The PDK used here is ASAP7 with modified .lib files: the timing, capacitance and power values were changed, while the .lef, .gds and wire RC files are unchanged. All results below are for the modified .lib, and differ from what the original PDK gives.

`src/rtl/uart_tx_fifo_if.sv`:
```
`default_nettype none
// ============================================================================
// Module     : uart_tx_fifo_if
// Description: Core-side bus of the UART transmitter: write strobe, data byte,
//              flow-control status and the serial line.
// Revision   : 1.0 - initial release
// ============================================================================
interface uart_tx_fifo_if;
    logic       i_wr;
    logic [7:0] i_data;
    logic       o_full;
    logic       o_busy;
    logic       o_uart_tx;

    modport master (
        output i_wr,
        output i_data,
        input  o_full,
        input  o_busy,
        input  o_uart_tx
    );

    modport slave (
        input  i_wr,
        input  i_data,
        output o_full,
        output o_busy,
        output o_uart_tx
    );
endinterface
`default_nettype wire

```
`src/rtl/uart_tx_fifo.sv`:
```
`default_nettype none
// ============================================================================
// Module     : uart_tx_fifo
// Description: Byte FIFO feeding an 8-N-1 / 8-N-2 UART serializer.
// Revision   : 1.0 - initial release
// ============================================================================
module uart_tx_fifo #(
    parameter int G_CLOCK_DIV = 16,
    parameter int G_FIFO_AW   = 4,
    parameter int G_NSTOP     = 1
) (
    input  wire logic      i_clk,
    input  wire logic      i_rst,
    uart_tx_fifo_if.slave  bus
);

    localparam int c_DEPTH    = 2 ** G_FIFO_AW;
    localparam int c_CW       = G_FIFO_AW + 1;
    localparam int c_BAUD_MAX = G_NSTOP * G_CLOCK_DIV;
    localparam int c_BW       = $clog2(c_BAUD_MAX);

    localparam logic [c_BW-1:0] c_BIT_LAST  = c_BW'(G_CLOCK_DIV - 1);
    localparam logic [c_BW-1:0] c_STOP_LAST = c_BW'(c_BAUD_MAX - 1);
    localparam logic [c_CW-1:0] c_FULL_CNT  = c_CW'(c_DEPTH);

    typedef enum logic [1:0] {
        ST_IDLE  = 2'd0,
        ST_START = 2'd1,
        ST_DATA  = 2'd2,
        ST_STOP  = 2'd3
    } state_t;

    state_t                state_q,  state_d;
    logic [c_BW-1:0]       baud_q,   baud_d;
    logic [2:0]            bit_q,    bit_d;
    logic [7:0]            shift_q,  shift_d;
    logic                  tx_q,     tx_d;
    logic [G_FIFO_AW-1:0]  wr_ptr_q, wr_ptr_d;
    logic [G_FIFO_AW-1:0]  rd_ptr_q, rd_ptr_d;
    logic [c_CW-1:0]       count_q,  count_d;
    logic [7:0]            mem_q [c_DEPTH];

    logic w_push;
    logic w_pop;
    logic w_not_empty;

    // Full is judged on the registered count, so a same-cycle pop never frees room for a write.
    assign w_push      = bus.i_wr && (count_q != c_FULL_CNT);
    assign w_not_empty = (count_q != '0);

    always_comb begin
        wr_ptr_d = w_push ? wr_ptr_q + G_FIFO_AW'(1) : wr_ptr_q;
        rd_ptr_d = w_pop  ? rd_ptr_q + G_FIFO_AW'(1) : rd_ptr_q;
        count_d  = count_q;
        case ({w_push, w_pop})
            2'b10:   count_d = count_q + c_CW'(1);
            2'b01:   count_d = count_q - c_CW'(1);
            default: count_d = count_q;
        endcase
    end

    always_comb begin
        state_d = state_q;
        baud_d  = baud_q;
        bit_d   = bit_q;
        shift_d = shift_q;
        tx_d    = tx_q;
        w_pop   = 1'b0;
        case (state_q)
            ST_IDLE: begin
                tx_d = 1'b1;
                if (w_not_empty) begin
                    w_pop   = 1'b1;
                    shift_d = mem_q[rd_ptr_q];
                    baud_d  = c_BIT_LAST;
                    state_d = ST_START;
                    tx_d    = 1'b0;
                end
            end
            ST_START: begin
                if (baud_q == '0) begin
                    state_d = ST_DATA;
                    bit_d   = 3'd0;
                    baud_d  = c_BIT_LAST;
                    tx_d    = shift_q[0];
                end else begin
                    baud_d = baud_q - c_BW'(1);
                end
            end
            ST_DATA: begin
                if (baud_q == '0) begin
                    if (bit_q == 3'd7) begin
                        state_d = ST_STOP;
                        baud_d  = c_STOP_LAST;
                        tx_d    = 1'b1;
                    end else begin
                        shift_d = {1'b0, shift_q[7:1]};
                        bit_d   = bit_q + 3'd1;
                        baud_d  = c_BIT_LAST;
                        tx_d    = shift_q[1];
                    end
                end else begin
                    baud_d = baud_q - c_BW'(1);
                end
            end
            ST_STOP: begin
                if (baud_q == '0) begin
                    // Chain straight into the next start bit so back-to-back frames have no gap.
                    if (w_not_empty) begin
                        w_pop   = 1'b1;
                        shift_d = mem_q[rd_ptr_q];
                        baud_d  = c_BIT_LAST;
                        state_d = ST_START;
                        tx_d    = 1'b0;
                    end else begin
                        state_d = ST_IDLE;
                        tx_d    = 1'b1;
                    end
                end else begin
                    baud_d = baud_q - c_BW'(1);
                end
            end
            default: begin
                state_d = ST_IDLE;
                tx_d    = 1'b1;
            end
        endcase
    end

    always_ff @(posedge i_clk or posedge i_rst) begin
        if (i_rst) begin
            state_q  <= ST_IDLE;
            baud_q   <= '0;
            bit_q    <= '0;
            shift_q  <= '0;
            tx_q     <= 1'b1;
            wr_ptr_q <= '0;
            rd_ptr_q <= '0;
            count_q  <= '0;
        end else begin
            state_q  <= state_d;
            baud_q   <= baud_d;
            bit_q    <= bit_d;
            shift_q  <= shift_d;
            tx_q     <= tx_d;
            wr_ptr_q <= wr_ptr_d;
            rd_ptr_q <= rd_ptr_d;
            count_q  <= count_d;
        end
    end

    always_ff @(posedge i_clk) begin
        if (w_push) begin
            mem_q[wr_ptr_q] <= bus.i_data;
        end
    end

    assign bus.o_uart_tx = tx_q;
    assign bus.o_full    = (count_q == c_FULL_CNT);
    assign bus.o_busy    = w_not_empty || (state_q != ST_IDLE);

endmodule
`default_nettype wire

```
`src/flat_wrapper.sv`:
```
// flat-port wrapper written by rule: the top's interface ports become plain ports
module uart_tx_fifo_flat 
#(
    parameter int G_CLOCK_DIV = 16,
    parameter int G_FIFO_AW   = 4,
    parameter int G_NSTOP     = 1
)
  (i_clk, i_rst, bus_i_wr, bus_i_data, bus_o_full, bus_o_busy, bus_o_uart_tx);
  uart_tx_fifo_if bus_i ();
  input  wire logic i_clk;
  input  wire logic i_rst;
  input wire logic [$bits(bus_i.i_wr)-1:0] bus_i_wr;
  input wire logic [$bits(bus_i.i_data)-1:0] bus_i_data;
  output wire logic [$bits(bus_i.o_full)-1:0] bus_o_full;
  output wire logic [$bits(bus_i.o_busy)-1:0] bus_o_busy;
  output wire logic [$bits(bus_i.o_uart_tx)-1:0] bus_o_uart_tx;
  assign bus_i.i_wr = bus_i_wr;
  assign bus_i.i_data = bus_i_data;
  assign bus_o_full = bus_i.o_full;
  assign bus_o_busy = bus_i.o_busy;
  assign bus_o_uart_tx = bus_i.o_uart_tx;
  uart_tx_fifo #(.G_CLOCK_DIV(G_CLOCK_DIV), .G_FIFO_AW(G_FIFO_AW), .G_NSTOP(G_NSTOP)) u_core (.i_clk(i_clk), .i_rst(i_rst), .bus(bus_i));
endmodule
```
`config.mk`:
```
export PLATFORM = asap7
export DESIGN_NAME = uart_tx_fifo_flat
export DESIGN_NICKNAME = d
export VERILOG_FILES = /design/src/rtl/uart_tx_fifo_if.sv /design/src/rtl/uart_tx_fifo.sv /design/src/flat_wrapper.sv
export SDC_FILE = /design/constraint.sdc
export NUM_CORES = 1
export LEC_CHECK = 0
export BUFFER_PORTS_ARGS = -buffer_cell BUFx2_ASAP7_75t_R
export CELL_PAD_IN_SITES_DETAIL_PLACEMENT = 1
export CELL_PAD_IN_SITES_GLOBAL_PLACEMENT = 1
export CORE_MARGIN = 0.75
export CORE_UTILIZATION = 25
export CORNER = TC
export DETAILED_ROUTE_END_ITERATION = 10
export PLACE_DENSITY = 0.55
export SETUP_SLACK_MARGIN = 10.0
export SLEW_MARGIN = 40
export SYNTH_ARGS = -nofsm -noshare
export SYNTH_HDL_FRONTEND = slang
export SYNTH_SLANG_ARGS = --single-unit
export TC_NLDM_LIB_FILES = /design/modified/asap7sc7p5t_AO_RVT_TT_nldm_211120.lib /design/modified/asap7sc7p5t_INVBUF_RVT_TT_nldm_220122.lib /design/modified/asap7sc7p5t_OA_RVT_TT_nldm_211120.lib /design/modified/asap7sc7p5t_SIMPLE_RVT_TT_nldm_211120.lib /design/modified/asap7sc7p5t_SEQ_RVT_TT_nldm_220123.lib
```
`constraint.sdc`:
```
# times in ps, capacitances in fF
create_clock -name i_clk -period 520 [get_ports i_clk]
set_clock_uncertainty 10 [all_clocks]
set_input_delay 52 -clock i_clk [delete_from_list [all_inputs] [get_ports i_clk]]
set_output_delay 52 -clock i_clk [all_outputs]
set_load 1 [all_outputs]
```
`asap7_excerpts/config.mk`:
```
# Excerpt of asap7/config.mk
# The design's config.mk overrides what is set with ?=.
export DONT_USE_CELLS          = *x1p*_ASAP7* *xp*_ASAP7*
export DONT_USE_CELLS          += SDF* ICG*
export IO_PLACER_H             ?= M4
export IO_PLACER_V             ?= M5
export MIN_ROUTING_LAYER       ?= M2
export MIN_CLK_ROUTING_LAYER   ?= M4
export MAX_ROUTING_LAYER       ?= M7
```
`asap7_excerpts/tech.lef`:
```
# Excerpt of asap7/lef/asap7_tech_1x_201209.lef
LAYER M1
  TYPE ROUTING ;
  DIRECTION VERTICAL ;
  PITCH 0.036 ;
  WIDTH 0.018 ;
END M1
LAYER M2
  TYPE ROUTING ;
  DIRECTION HORIZONTAL ;
  WIDTH 0.018 ;
  PITCH 0.045 0.036 ;
END M2
LAYER M3
  TYPE ROUTING ;
  DIRECTION VERTICAL ;
  PITCH 0.036 ;
  WIDTH 0.018 ;
END M3
LAYER M4
  TYPE ROUTING ;
  DIRECTION HORIZONTAL ;
  PITCH 0.048 ;
  WIDTH 0.024 ;
END M4
LAYER M5
  TYPE ROUTING ;
  DIRECTION VERTICAL ;
  PITCH 0.048 ;
  WIDTH 0.024 ;
END M5
LAYER M6
  TYPE ROUTING ;
  DIRECTION HORIZONTAL ;
  PITCH 0.064 ;
  WIDTH 0.032 ;
END M6
LAYER M7
  TYPE ROUTING ;
  DIRECTION VERTICAL ;
  PITCH 0.064 ;
  WIDTH 0.032 ;
  TYPE ROUTING ;
  DIRECTION VERTICAL ;
END M7
# Excerpt of asap7/lef/asap7sc7p5t_28_R_1x_220121a.lef
SITE asap7sc7p5t
  CLASS CORE ;
  SIZE 0.054 BY 0.270 ;
END asap7sc7p5t
```
`asap7_excerpts/setRC.tcl`:
```
# Excerpt of asap7/setRC.tcl
# Resistance in kohm and capacitance in fF, per um of wire. Final timing uses extracted values instead.
set_layer_rc -layer M2 -resistance 4.62311E-02 -capacitance 1.84542E-01
set_layer_rc -layer M3 -resistance 3.63251E-02 -capacitance 1.53955E-01
set_layer_rc -layer M4 -resistance 2.03083E-02 -capacitance 1.89434E-01
set_layer_rc -layer M5 -resistance 1.93005E-02 -capacitance 1.71593E-01
set_layer_rc -layer M6 -resistance 1.18619E-02 -capacitance 1.76146E-01
set_layer_rc -layer M7 -resistance 1.25311E-02 -capacitance 1.47030E-01
set_wire_rc -signal -resistance 3.23151E-02 -capacitance 1.73323E-01
set_wire_rc -clock -resistance 5.13971E-02 -capacitance 1.44549E-01
```
`asap7_excerpts/modified/cells.lib`:
```
/* modified .lib (not the original values) */
/* An excerpt, not the whole library; the values are the modified ones that the flow read. Cells:
   for some kinds of gate, the type with the most instances after synthesis (run 1). It also covers
   part of the worst setup path after synthesis (run 1). Delay tables are given for some arcs of
   that path, cut to the rows and columns near its slews and loads. Where several tables fit an
   arc's edges, the slowest sets its delay; tables that set no delay on this path are left out. The
   other tables are samples, cut to their first index points. All files have the units and
   conditions of the first. Other cells, attributes and tables are omitted. */
/* /design/modified/asap7sc7p5t_AO_RVT_TT_nldm_211120.lib (modified) */
library (asap7sc7p5t_AO_RVT_TT_nldm_211120) {
  delay_model : table_lookup;
  capacitive_load_unit (1,ff);
  leakage_power_unit : "1pW";
  time_unit : "1ps";
  voltage_unit : "1V";
  nom_voltage : 0.7;
  lu_table_template (delay_template_7x7_x1) {
    variable_1 : input_net_transition;
    variable_2 : total_output_net_capacitance;
  }
  power_lut_template (power_template_7x7_x1) {
    variable_1 : input_transition_time;
    variable_2 : total_output_net_capacitance;
  }
  cell (AO21x1_ASAP7_75t_R) {
    area : 0.08748;
    leakage_power () {
      value : 106.773;
    }
    pin (Y) {
      direction : output;
      function : "(A1 * A2) + (B)";
      max_capacitance : 46.08;
      internal_power () {
        related_pin : "B";
        when : "(!A1 * !A2)";
        rise_power (power_template_7x7_x1) {
          index_1 ("5, 10, 20");
          index_2 ("0.72, 1.44");
          values ( \
            "0.139479, 0.145074", \
            "0.133739, 0.139017", \
            "0.128114, 0.132562" \
          );
        }
      }
    }
    pin (A1) {
      direction : input;
      capacitance : 0.622748;
    }
    pin (A2) {
      direction : input;
      capacitance : 0.638422;
    }
    pin (B) {
      direction : input;
      capacitance : 0.639225;
    }
  }
  cell (AO21x2_ASAP7_75t_R) {
    area : 0.10206;
    pin (Y) {
      direction : output;
      function : "(A1 * A2) + (B)";
      max_capacitance : 92.16;
      timing () {
        related_pin : "A2";
        timing_sense : positive_unate;
        timing_type : combinational;
        cell_fall (delay_template_7x7_x1) {
          index_1 ("10, 20");
          index_2 ("1.44, 2.88, 5.76");
          values ( \
            "21.712, 24.7322, 29.7356", \
            "24.3623, 27.3717, 32.3463" \
          );
        }
      }
    }
    pin (A1) {
      direction : input;
      capacitance : 0.6231;
    }
    pin (A2) {
      direction : input;
      capacitance : 0.640416;
    }
    pin (B) {
      direction : input;
      capacitance : 0.64114;
    }
  }
}
/* /design/modified/asap7sc7p5t_INVBUF_RVT_TT_nldm_220122.lib (modified) */
library (asap7sc7p5t_INVBUF_RVT_TT_nldm_211120) {
  lu_table_template (delay_template_7x7_x1) {
    variable_1 : input_net_transition;
    variable_2 : total_output_net_capacitance;
  }
  cell (BUFx2_ASAP7_75t_R) {
    area : 0.0729;
    leakage_power () {
      value : 130.969;
    }
    pin (Y) {
      direction : output;
      function : "A";
      max_capacitance : 92.16;
    }
    pin (A) {
      direction : input;
      capacitance : 0.502222;
    }
  }
  cell (BUFx6f_ASAP7_75t_R) {
    area : 0.1458;
    pin (Y) {
      direction : output;
      function : "A";
      max_capacitance : 184.32;
      timing () {
        related_pin : "A";
        timing_sense : positive_unate;
        timing_type : combinational;
        cell_fall (delay_template_7x7_x1) {
          index_1 ("20, 40, 80");
          index_2 ("2.88, 5.76, 11.52, 23.04");
          values ( \
            "25.5125, 28.1747, 32.696, 40.7426", \
            "32.7284, 35.5228, 40.2012, 48.3138", \
            "42.6942, 45.736, 50.6096, 58.9324" \
          );
        }
      }
    }
    pin (A) {
      direction : input;
      capacitance : 1.1307;
    }
  }
  cell (INVx1_ASAP7_75t_R) {
    area : 0.04374;
    leakage_power () {
      value : 49.624;
    }
    pin (Y) {
      direction : output;
      function : "!A";
      max_capacitance : 46.08;
      timing () {
        related_pin : "A";
        timing_sense : negative_unate;
        timing_type : combinational;
        cell_rise (delay_template_7x7_x1) {
          index_1 ("5, 10, 20");
          index_2 ("0.72, 1.44");
          values ( \
            "7.25251, 10.3333", \
            "9.13433, 12.1967", \
            "12.1729, 16.032" \
          );
        }
      }
    }
    pin (A) {
      direction : input;
      capacitance : 0.564134;
    }
  }
}
/* /design/modified/asap7sc7p5t_OA_RVT_TT_nldm_211120.lib (modified) */
library (asap7sc7p5t_OA_RVT_TT_nldm_211120) {
  lu_table_template (delay_template_7x7_x1) {
    variable_1 : input_net_transition;
    variable_2 : total_output_net_capacitance;
  }
  cell (OA21x2_ASAP7_75t_R) {
    area : 0.10206;
    leakage_power () {
      value : 231.169;
    }
    pin (Y) {
      direction : output;
      function : "(A1 * B) + (A2 * B)";
      max_capacitance : 92.16;
      timing () {
        related_pin : "B";
        timing_sense : positive_unate;
        timing_type : combinational;
        when : "(A1 * !A2)";
        cell_rise (delay_template_7x7_x1) {
          index_1 ("20, 40");
          index_2 ("1.44, 2.88, 5.76");
          values ( \
            "30.2789, 34.683, 42.3407", \
            "35.1542, 39.6119, 47.3366" \
          );
        }
      }
    }
    pin (A1) {
      direction : input;
      capacitance : 0.698902;
    }
    pin (A2) {
      direction : input;
      capacitance : 0.736963;
    }
    pin (B) {
      direction : input;
      capacitance : 0.721544;
    }
  }
}
/* /design/modified/asap7sc7p5t_SIMPLE_RVT_TT_nldm_211120.lib (modified) */
library (asap7sc7p5t_SIMPLE_RVT_TT_nldm_211120) {
  lu_table_template (delay_template_7x7_x1) {
    variable_1 : input_net_transition;
    variable_2 : total_output_net_capacitance;
  }
  power_lut_template (power_template_7x7_x1) {
    variable_1 : input_transition_time;
    variable_2 : total_output_net_capacitance;
  }
  cell (AND2x2_ASAP7_75t_R) {
    area : 0.08748;
    leakage_power () {
      value : 179.743;
    }
    pin (Y) {
      direction : output;
      function : "(A * B)";
      max_capacitance : 92.16;
    }
    pin (A) {
      direction : input;
      capacitance : 0.478493;
    }
    pin (B) {
      direction : input;
      capacitance : 0.521059;
    }
  }
  cell (AND4x2_ASAP7_75t_R) {
    area : 0.11664;
    pin (Y) {
      direction : output;
      function : "(A * B * C * D)";
      max_capacitance : 92.16;
      timing () {
        related_pin : "A";
        timing_sense : positive_unate;
        timing_type : combinational;
        cell_fall (delay_template_7x7_x1) {
          index_1 ("5, 10, 20");
          index_2 ("1.44, 2.88, 5.76, 11.52");
          values ( \
            "13.322, 15.6953, 19.8202, 27.5695", \
            "14.8382, 17.2421, 21.38, 29.1029", \
            "17.7343, 20.0905, 24.1855, 31.9121" \
          );
        }
      }
    }
    pin (A) {
      direction : input;
      capacitance : 0.588161;
    }
    pin (B) {
      direction : input;
      capacitance : 0.545643;
    }
    pin (C) {
      direction : input;
      capacitance : 0.543196;
    }
    pin (D) {
      direction : input;
      capacitance : 0.560158;
    }
  }
  cell (FAx1_ASAP7_75t_R) {
    area : 0.20412;
    leakage_power () {
      value : 254.627;
    }
    pin (CON) {
      direction : output;
      function : "(!A * !B) + (!A * !CI) + (!B * !CI)";
      max_capacitance : 46.08;
      timing () {
        related_pin : "A";
        timing_sense : negative_unate;
        timing_type : combinational;
        cell_rise (delay_template_7x7_x1) {
          index_1 ("5, 10, 20");
          index_2 ("0.72, 1.44, 2.88");
          values ( \
            "15.7377, 20.3543, 29.5371", \
            "17.0486, 21.7093, 30.8808", \
            "19.3943, 24.0491, 33.2571" \
          );
        }
      }
    }
    pin (SN) {
      direction : output;
      function : "(A * B * !CI) + (A * !B * CI) + (!A * B * CI) + (!A * !B * !CI)";
      max_capacitance : 46.08;
    }
    pin (A) {
      direction : input;
      capacitance : 1.69907;
    }
    pin (B) {
      direction : input;
      capacitance : 1.85694;
    }
    pin (CI) {
      direction : input;
      capacitance : 1.38985;
    }
  }
  cell (NAND2x1_ASAP7_75t_R) {
    area : 0.08748;
    leakage_power () {
      value : 83.0243;
    }
    pin (Y) {
      direction : output;
      function : "(!A) + (!B)";
      max_capacitance : 46.08;
      timing () {
        related_pin : "B";
        timing_sense : negative_unate;
        timing_type : combinational;
        cell_rise (delay_template_7x7_x1) {
          index_1 ("10, 20");
          index_2 ("0.72, 1.44");
          values ( \
            "10.2636, 13.3003", \
            "13.4415, 16.9477" \
          );
        }
      }
    }
    pin (A) {
      direction : input;
      capacitance : 1.24763;
    }
    pin (B) {
      direction : input;
      capacitance : 1.24782;
    }
  }
  cell (NOR2x1_ASAP7_75t_R) {
    area : 0.08748;
    leakage_power () {
      value : 119.812;
    }
    pin (Y) {
      direction : output;
      function : "(!A * !B)";
      max_capacitance : 46.08;
      timing () {
        related_pin : "A";
        timing_sense : negative_unate;
        timing_type : combinational;
        cell_rise (delay_template_7x7_x1) {
          index_1 ("5, 10");
          index_2 ("0.72, 1.44");
          values ( \
            "11.4902, 14.9637", \
            "13.3517, 16.8526" \
          );
        }
      }
      internal_power () {
        related_pin : "B";
        rise_power (power_template_7x7_x1) {
          index_1 ("5, 10");
          index_2 ("0.72, 1.44, 2.88");
          values ( \
            "0.209835, 0.213947, 0.216902", \
            "0.203182, 0.20951, 0.211265" \
          );
        }
      }
    }
    pin (A) {
      direction : input;
      capacitance : 1.35184;
    }
    pin (B) {
      direction : input;
      capacitance : 1.37319;
    }
  }
  cell (OR3x1_ASAP7_75t_R) {
    area : 0.08748;
    leakage_power () {
      value : 76.0656;
    }
    pin (Y) {
      direction : output;
      function : "(A) + (B) + (C)";
      max_capacitance : 46.08;
    }
    pin (A) {
      direction : input;
      capacitance : 0.792622;
    }
    pin (B) {
      direction : input;
      capacitance : 0.741103;
    }
    pin (C) {
      direction : input;
      capacitance : 0.741486;
    }
  }
  cell (OR3x2_ASAP7_75t_R) {
    area : 0.10206;
    pin (Y) {
      direction : output;
      function : "(A) + (B) + (C)";
      max_capacitance : 92.16;
      timing () {
        related_pin : "C";
        timing_sense : positive_unate;
        timing_type : combinational;
        cell_fall (delay_template_7x7_x1) {
          index_1 ("10, 20");
          index_2 ("1.44, 2.88, 5.76");
          values ( \
            "53.9027, 60.0805, 69.9083", \
            "56.9056, 63.0996, 72.9771" \
          );
        }
      }
    }
    pin (A) {
      direction : input;
      capacitance : 0.792556;
    }
    pin (B) {
      direction : input;
      capacitance : 0.73849;
    }
    pin (C) {
      direction : input;
      capacitance : 0.77783;
    }
  }
  cell (TIEHIx1_ASAP7_75t_R) {
    area : 0.04374;
    leakage_power () {
      value : 1.14865;
    }
    pin (H) {
      direction : output;
      function : "1";
    }
  }
  cell (XNOR2x2_ASAP7_75t_R) {
    area : 0.16038;
    leakage_power () {
      value : 163.211;
    }
    pin (Y) {
      direction : output;
      function : "(A * B) + (!A * !B)";
      max_capacitance : 92.16;
      timing () {
        related_pin : "A";
        timing_sense : positive_unate;
        timing_type : combinational;
        when : "B";
        cell_rise (delay_template_7x7_x1) {
          index_1 ("5, 10");
          index_2 ("1.44, 2.88");
          values ( \
            "20.78, 24.287", \
            "21.8756, 25.3821" \
          );
        }
      }
    }
    pin (A) {
      direction : input;
      capacitance : 1.10883;
    }
    pin (B) {
      direction : input;
      capacitance : 1.072;
    }
  }
}
/* /design/modified/asap7sc7p5t_SEQ_RVT_TT_nldm_220123.lib (modified) */
library (asap7sc7p5t_SEQ_RVT_TT_nldm_220123) {
  lu_table_template (delay_template_7x7) {
    variable_1 : input_net_transition;
    variable_2 : total_output_net_capacitance;
  }
  power_lut_template (passive_power_template_7x1) {
    variable_1 : input_transition_time;
  }
  cell (DFFASRHQNx1_ASAP7_75t_R) {
    area : 0.37908;
    pin (QN) {
      direction : output;
      function : "IQN";
      max_capacitance : 46.08;
      timing () {
        related_pin : "CLK";
        timing_sense : non_unate;
        timing_type : rising_edge;
        cell_fall (delay_template_7x7) {
          index_1 ("5, 10");
          index_2 ("0.72, 1.44, 2.88");
          values ( \
            "73.2428, 81.3862, 94.1025", \
            "75.6389, 83.8011, 96.5236" \
          );
        }
      }
    }
    pin (CLK) {
      direction : input;
      capacitance : 0.578624;
    }
    pin (D) {
      direction : input;
      capacitance : 0.702099;
    }
    pin (RESETN) {
      direction : input;
      capacitance : 0.924737;
    }
    pin (SETN) {
      direction : input;
      capacitance : 1.34931;
    }
    ff (IQN,IQNN) {
      clear : "!SETN";
      clocked_on : "CLK";
      next_state : "!D";
      preset : "!RESETN";
    }
  }
  cell (DFFHQNx1_ASAP7_75t_R) {
    area : 0.2916;
    leakage_power () {
      value : 277.982;
    }
    pin (QN) {
      direction : output;
      function : "IQN";
      max_capacitance : 46.08;
    }
    pin (CLK) {
      direction : input;
      capacitance : 0.59342;
      internal_power () {
        when : "(!D * !QN)";
        fall_power (passive_power_template_7x1) {
          index_1 ("5, 10, 20");
          values ( \
            "0.482023, 0.47914, 0.474185" \
          );
        }
      }
    }
    pin (D) {
      direction : input;
      capacitance : 0.698528;
    }
    ff (IQN,IQNN) {
      clocked_on : "CLK";
      next_state : "!D";
    }
  }
}
```
(results with the modified .lib)
Cells and area after synthesis (run 1), for the excerpt's cell types
- instances and area (cell ; count ; area of all instances (um2)):
    AO21x1 ; 152 ; 13.297
    DFFHQNx1 ; 128 ; 37.325
    NOR2x1 ; 104 ; 9.098
    NAND2x1 ; 65 ; 5.686
    BUFx2 ; 62 ; 4.520
    AND2x2 ; 58 ; 5.074
    INVx1 ; 46 ; 2.012
    OA21x2 ; 44 ; 4.491
    DFFASRHQNx1 ; 31 ; 11.751
    OR3x1 ; 23 ; 2.012
    XNOR2x2 ; 13 ; 2.085
    BUFx6f ; 5 ; 0.729
    FAx1 ; 1 ; 0.204
    AND4x2 ; 1 ; 0.117
    AO21x2 ; 1 ; 0.102
    OR3x2 ; 1 ; 0.102
    TIEHIx1 ; 1 ; 0.044
    types not in the excerpt (23) ; 115 ; 13.968
    total ; 851 ; 112.616

Slew, load and delay along the worst setup path after synthesis (run 1)
Ideal clock, no wire load.
- path kind: reg-to-reg
- clock arrival at the launching flip-flop: 0.0 ps
- arcs (cell ; timing arc ; edge in and out ; input transition (ps) ; fanout ; output load (fF) ; arc delay (ps) ; arrival at the output (ps)):
    DFFASRHQNx1 ; CLK to QN ; rise to fall ; 0.0 ; 1 ; 1.13 ; 75.5 ; 75.5
    BUFx6f ; A to Y ; fall to fall ; 34.9 ; 6 ; 4.91 ; 32.8 ; 108.3
    AND4x2 ; A to Y ; fall to fall ; 13.4 ; 5 ; 4.01 ; 19.8 ; 128.1
    AO21x2 ; A2 to Y ; fall to fall ; 15.0 ; 4 ; 2.58 ; 25.4 ; 153.6
    OR3x2 ; C to Y ; fall to fall ; 13.4 ; 4 ; 2.97 ; 61.4 ; 215.0
    OR3x1 ; C to Y ; fall to fall ; 29.8 ; 1 ; 1.13 ; 52.2 ; 267.1
    BUFx6f ; A to Y ; fall to fall ; 22.7 ; 7 ; 9.69 ; 32.3 ; 299.4
    BUFx12f ; A to Y ; fall to fall ; 19.1 ; 10 ; 8.39 ; 26.8 ; 326.2
    NAND2x1 ; B to Y ; fall to rise ; 12.4 ; 1 ; 0.72 ; 11.0 ; 337.3
    OA21x2 ; B to Y ; rise to rise ; 22.2 ; 1 ; 0.70 ; 28.5 ; 365.8
- arrival time: 365.8 ps
- required time: 481.7 ps
- path slack: 115.9 ps

(results with the modified .lib)
==> results of run 1 <==
-- worst min-delay path: stages --
cell	delay [ps]
BUFx2	18
BUFx2	47
AO21x1	30
-- metrics by stage --
step                      util [%]  total power (uW)  worst slack, ps  area (um2)  cells
after global placement        25.5              1250             91.1         114    986
final                         27.7              1650             66.3         123   1036
after CTS                     27.6              1660             88.0         123   1034
after floorplan                  -              1220              116         114    881
after global routing          27.7              1710             57.2         123   1036
after detailed placement      25.5              1250             89.7         114    986
-- state kept, by name, indices dropped and copies added (netlist names) --
name	flops
u_core.baud_q	4
u_core.bit_q	3
u_core.bus.o_uart_tx	1
u_core.count_q	5
u_core.mem_q	128
u_core.rd_ptr_q	4
u_core.shift_q	8
u_core.state_q	2
u_core.wr_ptr_q	4
-- power groups by stage --
stage | clock [uW] | combinational, uW | sequential, uW
after floorplan | 0 | 542 | 681
after global placement | 0 | 548 | 702
after detailed placement | 0 | 552 | 702
after CTS | 414 | 557 | 690
after global routing | 427 | 583 | 701
final | 408 | 555 | 688
-- cell families (layout without fill, tap and decap cells) --
| family | count (synthesis) | count (layout) | synth area share [%] |
|---|---|---|---|
| and+or+nand+nor | 281 | 281 | 22.1 |
| AOI/OAI and AO/OA | 269 | 269 | 24.0 |
| DFF | 159 | 159 | 43.6 |
| buffers and inverters | 126 | 125 | 8.13 |
| xor gates and xnor gates | 14 | 14 | 1.99 |
| adders and majority gates | 1 | 1 | 0.181 |
| other | 1 | 31 | 0.0388 |
-- layer usage --
metal | track usage [%] | share of wire (%) | wire (um) | vias up
M7 | 0 | 0 | 0 | -
M6 | 0 | 0 | 0 | 0
M5 | 1.32 | 1.2 | 31 | 0
M4 | 1.53 | 3.6 | 89 | 29
M3 | 11.3 | 46 | 1140 | 189
M2 | 15.7 | 49 | 1220 | 4149
M1 | - | - | - | 2840
-- cell type report --
| type | instances | share of cell area, % |
|---|---|---|
| inverters | 46 | 1.64 |
| tie cells | 31 | 1.10 |
| repair buffers | 47 | 3.21 |
| clock inverters | 11 | 2.63 |
| clock buffers | 21 | 3.96 |
| flip-flops and latches | 159 | 39.8 |
| well taps | 156 | 3.68 |
| multi-input cells | 565 | 44.0 |
-- worst paths after layout --
check,slack (ps),endpoint,cells after the start,startpoint
hold reg to reg,72,u_core.shift_q[4]$_DFFE_PP0P_,1,u_core.shift_q[4]$_DFFE_PP0P_
setup / recovery,66,u_core.shift_q[3]$_DFFE_PP0P_,8,u_core.rd_ptr_q[0]$_DFFE_PP0P_
setup reg to reg,66,u_core.shift_q[3]$_DFFE_PP0P_,8,u_core.rd_ptr_q[0]$_DFFE_PP0P_
max in group asynchronous,401,u_core.wr_ptr_q[2]$_DFFE_PP0P_,7,i_rst
min in group asynchronous,11,u_core.bus.o_uart_tx$_DFFE_PP1P_,6,i_rst
hold / removal,8,u_core.mem_q[12][4]$_DFFE_PP_,3,bus_i_data[4]
-- synth_stat cells --
cell | n | area (um2)
AND2x2 | 58 | 5.07
AND3x1 | 16 | 1.40
AND4x1 | 4 | 0.408
AND4x2 | 1 | 0.117
AND5x1 | 2 | 0.233
AO21x1 | 152 | 13.3
AO21x2 | 1 | 0.102
AO221x1 | 5 | 0.729
AO22x1 | 16 | 2.10
AO32x1 | 2 | 0.233
AOI211x1 | 1 | 0.175
AOI21x1 | 2 | 0.233
AOI221x1 | 1 | 0.204
BUFx12f | 4 | 1.05
BUFx2 | 62 | 4.52
BUFx3 | 6 | 0.525
BUFx4 | 2 | 0.204
BUFx5 | 1 | 0.117
BUFx6f | 5 | 0.729
DFFASRHQNx1 | 31 | 11.8
DFFHQNx1 | 128 | 37.3
FAx1 | 1 | 0.204
INVx1 | 46 | 2.01
NAND2x1 | 65 | 5.69
NAND3x1 | 1 | 0.160
NOR2x1 | 104 | 9.10
OA211x2 | 31 | 3.62
OA21x2 | 44 | 4.49
OA22x2 | 1 | 0.146
OAI21x1 | 8 | 0.933
OAI22x1 | 5 | 0.729
OR2x2 | 3 | 0.262
OR3x1 | 23 | 2.01
OR3x2 | 1 | 0.102
OR4x1 | 1 | 0.102
OR5x1 | 1 | 0.117
OR5x2 | 1 | 0.131
TIEHIx1 | 1 | 0.0437
XNOR2x2 | 13 | 2.08
XOR2x2 | 1 | 0.160
-- repair_timing --
action	4_1_cts	5_1_grt
endpoints found under the hold margin	129	1
endpoints found under the setup margin	0	0
hold buffers	16	1
setup buffers	0	0
gates resized for setup	0	0
==> impl_metrics.py, run 1 <==
metrics = {
    "outcome": {
        "status": "finished, final reports clean",
    },
    "clock_tree": {
        "cts_num_sinks": 159,
        "root_buffer": "BUFx4",
        "cts_buffer_depth": 2,
        "clock_latency_ps": 108,
        "cts.clk_slew.worst_paths_ps": 23,
        "cts_made_buffers": 17,
        "h-tree-depth": 4,
        "cts_tree": "done",
    },
    "cells_and_area": {
        "final_common_cell": "AO21x1",
        "mostFrequentLayoutCells": "AO21x1 (152), DFFHQNx1 (128), NOR2x1 (104)",
        "final_nets": 879,
        "seq_area_um2": 49.1,
        "drive_above_1_share_pct": 26.7,
        "antenna_cells": 0,
        "areaGrowthSynthToFinish_pct": 9.62,
        "nFillCells": 2214,
        "multi_input_area_um2": 54.3,
    },
    "grt": {
        "grtUsageTotal_pct": 6.10,
        "grt_pass1_wl_um": 3830,
        "grt_max_degree": 75,
        "grt_pass1_vias": 6691,
        "grt_overflow_total": 0,
    },
    "detailed_routing": {
        "vias": 7207,
        "drt_iter0_drc": 148,
        "wl_per_cell_um": 2.40,
        "ant_nets": 0,
        "routed_wl_um": 2490,
        "drt_first_pass_iters": 2,
        "drc": 0,
        "drt-vias-per-instance": 6.96,
    },
    "sta": {
        "fmax_ghz": 2.20,
        "finalSetupTns_ps": 0,
        "final-setup-viol-count": 0,
        "rsz0062_at_grt": "no",
        "relSlewSlack_pct": 49.9,
        "fin_crit_ps": 454,
        "slew_viol_final": 0,
        "tightest_slew_ps": 160,
        "hold_viol_final": 0,
        "period_share_pct": 87.3,
        "holdWs_ps": 8.24,
    },
    "floorplanning": {
        "die_h_um": 22.7,
        "die-area_um2": 516,
        "die_w_um": 22.7,
        "initial_core_util_pct": 25.3,
        "core_um2": 446,
        "num_rows": 78,
        "ios": 14,
    },
    "logic_synthesis": {
        "syn_inst": 851,
        "yosysSeqAreaShare_pct": 43.6,
        "synthDistinctLibCells": 40,
        "syn_area_um2": 113,
        "ys_seq_elements": 159,
        "yosysWarnings": 1,
        "syn_area_per_cell_um2": 0.132,
    },
    "placed_design": {
        "place_congestion": 0.530,
        "portBuffers": 13,
        "dp_hpwl_um": 1620,
    },
    "worst_setup_path": {
        "criticalPathCategory": "flop to flop",
        "worstPathCellList": "BUFx6f > BUFx16f > AND2x2 > AO21x1 > AO22x1 > OR3x1 > OA211x2 > OAI22x1",
        "cpPeakStageDelay_ps": 97,
        "start_kind": "flop",
        "cp.arrival_ps": 518,
        "worst_path_max_delay_cell": "DFFASRHQNx1",
        "cp_num_buf_inv": 2,
        "cp-end-kind": "flop",
        "path_delay_family": "compound AO/OA/AOI/OAI gates",
        "cp.required_ps": 584,
        "critPathMaxFanout": 40,
    },
    "power_and_ir_drop": {
        "pwr_density_cell_nw_per_um2": 13400,
        "p_clk_share_pct": 24.7,
        "p_leak_uw": 0.114,
        "ir_drop_v": 0.00298,
        "seqPwrFrac_pct": 41.7,
        "p_comb_share_pct": 33.6,
        "internal_power_uw": 1090,
        "power_switching_share_pct": 34.0,
        "switching_power_uw": 561,
    },
    "hold_path": {
        "hold_class": "primary input to flop",
    },
    "job": {
        "cap_viol_max_count": 0,
    },
}
Power figures use the tool's default switching activity.
==> run 2, diff against run 1 <==
Settings changed: CTS_BUF_LIST from default to BUFx16f_ASAP7_75t_R.
(results with the modified .lib)
==> impl_metrics.py, run 2 (same netlist as run 1, synthesis figures left out) <==
metrics = {
    "worst_setup_path": {
        "cp-end-kind": "flop",
        "worstSetupEndpoint": "u_core.shift_q[3]$_DFFE_PP0P_",
        "worstPathCellList": "BUFx6f > BUFx16f > AND2x2 > AO21x1 > AO22x1 > OR3x1 > OA211x2 > OAI22x1",
        "startpoint": "u_core.rd_ptr_q[0]$_DFFE_PP0P_",
        "start_kind": "flop",
        "cp.arrival_ps": 483,
        "reg2reg_depth": 8,
        "worst_path_max_delay_cell": "DFFASRHQNx1",
        "r2r_slack_ps": 66,
        "criticalPathCategory": "flop to flop",
        "reg2reg_to": "u_core.shift_q[3]$_DFFE_PP0P_",
        "cp.required_ps": 549,
        "cpPeakStageDelay_ps": 95,
        "rr_startpoint": "u_core.rd_ptr_q[0]$_DFFE_PP0P_",
        "critPathMaxFanout": 40,
    },
    "outcome": {
        "status": "finished, final reports clean",
    },
    "grt": {
        "grtUsageTotal_pct": 6.08,
        "grt_pass1_vias": 6645,
        "grt_overflow_total": 0,
        "grt_max_degree": 75,
        "grt_pass1_wl_um": 3810,
    },
    "placed_design": {
        "place_worst_setup_slack_ps": 89.7,
        "place_area_um2": 114,
        "portBuffers": 13,
        "place_congestion": 0.530,
        "dp_hpwl_um": 1620,
    },
    "clock_tree": {
        "clock_latency_ps": 76,
        "h-tree-depth": 4,
        "cts_made_buffers": 17,
        "post-cts-setup-buffer-count": 0,
        "cts_num_sinks": 159,
        "cts_tree": "done",
        "ctsHoldBuffers": 1,
        "cts_resized": 0,
        "root_buffer": "BUFx16f",
        "cts.clk_slew.worst_paths_ps": 17,
        "cts_buffer_depth": 2,
    },
    "power_and_ir_drop": {
        "ir_drop_v": 0.00330,
        "p_leak_uw": 0.116,
        "pwr_density_cell_nw_per_um2": 14000,
    },
    "sta": {
        "rsz0062_at_grt": "no",
        "finalSetupTns_ps": 0,
        "fmax_ghz": 2.20,
        "hold_viol_final": 0,
        "slew_viol_final": 0,
        "fin_crit_ps": 454,
        "tightest_slew_ps": 162,
        "setup_slack_ps": 66.1,
        "relSlewSlack_pct": 49.3,
        "final-setup-viol-count": 0,
        "period_share_pct": 87.3,
        "holdWs_ps": 11.9,
    },
    "floorplanning": {
        "die_w_um": 22.7,
        "num_rows": 78,
        "initial_core_util_pct": 25.3,
        "die_h_um": 22.7,
        "core_um2": 446,
        "ios": 14,
        "die-area_um2": 516,
    },
    "cells_and_area": {
        "drive_above_1_share_pct": 25.3,
        "largest_register_ffs": 128,
        "nFillCells": 2196,
        "areaGrowthSynthToFinish_pct": 10.0,
        "final_cell_area_um2": 124,
        "antenna_cells": 0,
        "final_common_cell": "AO21x1",
        "final_nets": 863,
        "mostFrequentLayoutCells": "AO21x1 (152), DFFHQNx1 (128), NOR2x1 (104)",
        "top_regs": "u_core.mem_q: 128 flops, u_core.shift_q: 8 flops, u_core.count_q: 5 flops",
        "regMostFlops": "u_core.mem_q",
    },
    "detailed_routing": {
        "wl_per_cell_um": 2.42,
        "routed_wl_um": 2470,
        "vias": 7144,
        "ant_nets": 0,
        "drt_first_pass_iters": 3,
        "drt-vias-per-instance": 7.00,
        "drc": 0,
        "drt_iter0_drc": 151,
    },
    "job": {
        "cap_viol_max_count": 0,
    },
    "hold_path": {
        "hold_class": "primary input to async pin",
    },
}
-- run 2: cell count changes in the layout (fill, tap and decap cells not counted), sizes merged --
cell | before | now
BUF | 68 | 51
INV | 48 | 49
-- run 2: metrics by stage --
stage | total power (uW) | instances | utilization (%)
after floorplan | 1220 | 881 | -
after global placement | 1250 | 986 | 25.5
after detailed placement | 1250 | 986 | 25.5
after CTS | 1740 | 1019 | 27.7
after global routing | 1790 | 1020 | 27.8
final | 1730 | 1020 | 27.8
-- run 2: layer usage --
| metal | track usage (%) | wire [um] | vias up |
|---|---|---|---|
| M7 | 0 | 0 | - |
| M6 | 0 | 0 | 0 |
| M5 | 1.74 | 43 | 0 |
| M4 | 1.40 | 92 | 35 |
| M3 | 11.3 | 1140 | 173 |
| M2 | 15.4 | 1200 | 4127 |
| M1 | - | - | 2809 |
-- run 2: final cells by class --
type	count	area, um2	area share, %
multi-input cells	565	54.3	43.9
flip-flops and latches	159	49.1	39.6
clock buffers	20	6.42	5.18
well taps	156	4.55	3.67
clock inverters	12	3.31	2.67
repair buffers	31	2.80	2.26
inverters	46	2.03	1.64
tie cells	31	1.36	1.09
-- run 2: worst min path at each step --
| stage | slack (ps) | to | start |
|---|---|---|---|
| 2_1_floorplan | 71 | u_core.shift_q[2]$_DFFE_PP0P_ | u_core.shift_q[2]$_DFFE_PP0P_ |
| 3_3_place_gp | 73 | u_core.shift_q[4]$_DFFE_PP0P_ | u_core.shift_q[4]$_DFFE_PP0P_ |
| 3_5_place_dp | 74 | u_core.shift_q[3]$_DFFE_PP0P_ | u_core.shift_q[3]$_DFFE_PP0P_ |
| 4_1_cts | 8 | u_core.wr_ptr_q[0]$_DFFE_PP0P_ | i_rst |
| 5_1_grt | 13 | u_core.bit_q[2]$_DFFE_PP0P_ | i_rst |
| 6_report | 12 | u_core.bit_q[2]$_DFFE_PP0P_ | i_rst |
-- run 2: power breakdown --
| group | internal [uW] | switching, uW | total, uW |
|---|---|---|---|
| sequential | 544 | 146 | 690 |
| combinational | 331 | 222 | 553 |
| clock | 278 | 208 | 486 |
| total | 1150 | 576 | 1730 |
-- run 2: worst max-delay path, delay by kind of cell (launching register included) --
kind	cells	cell delay, ps
and+or+nand+nor	2	70
DFF	1	95
AOI/OAI and AO/OA	4	111
buffers and inverters	2	102
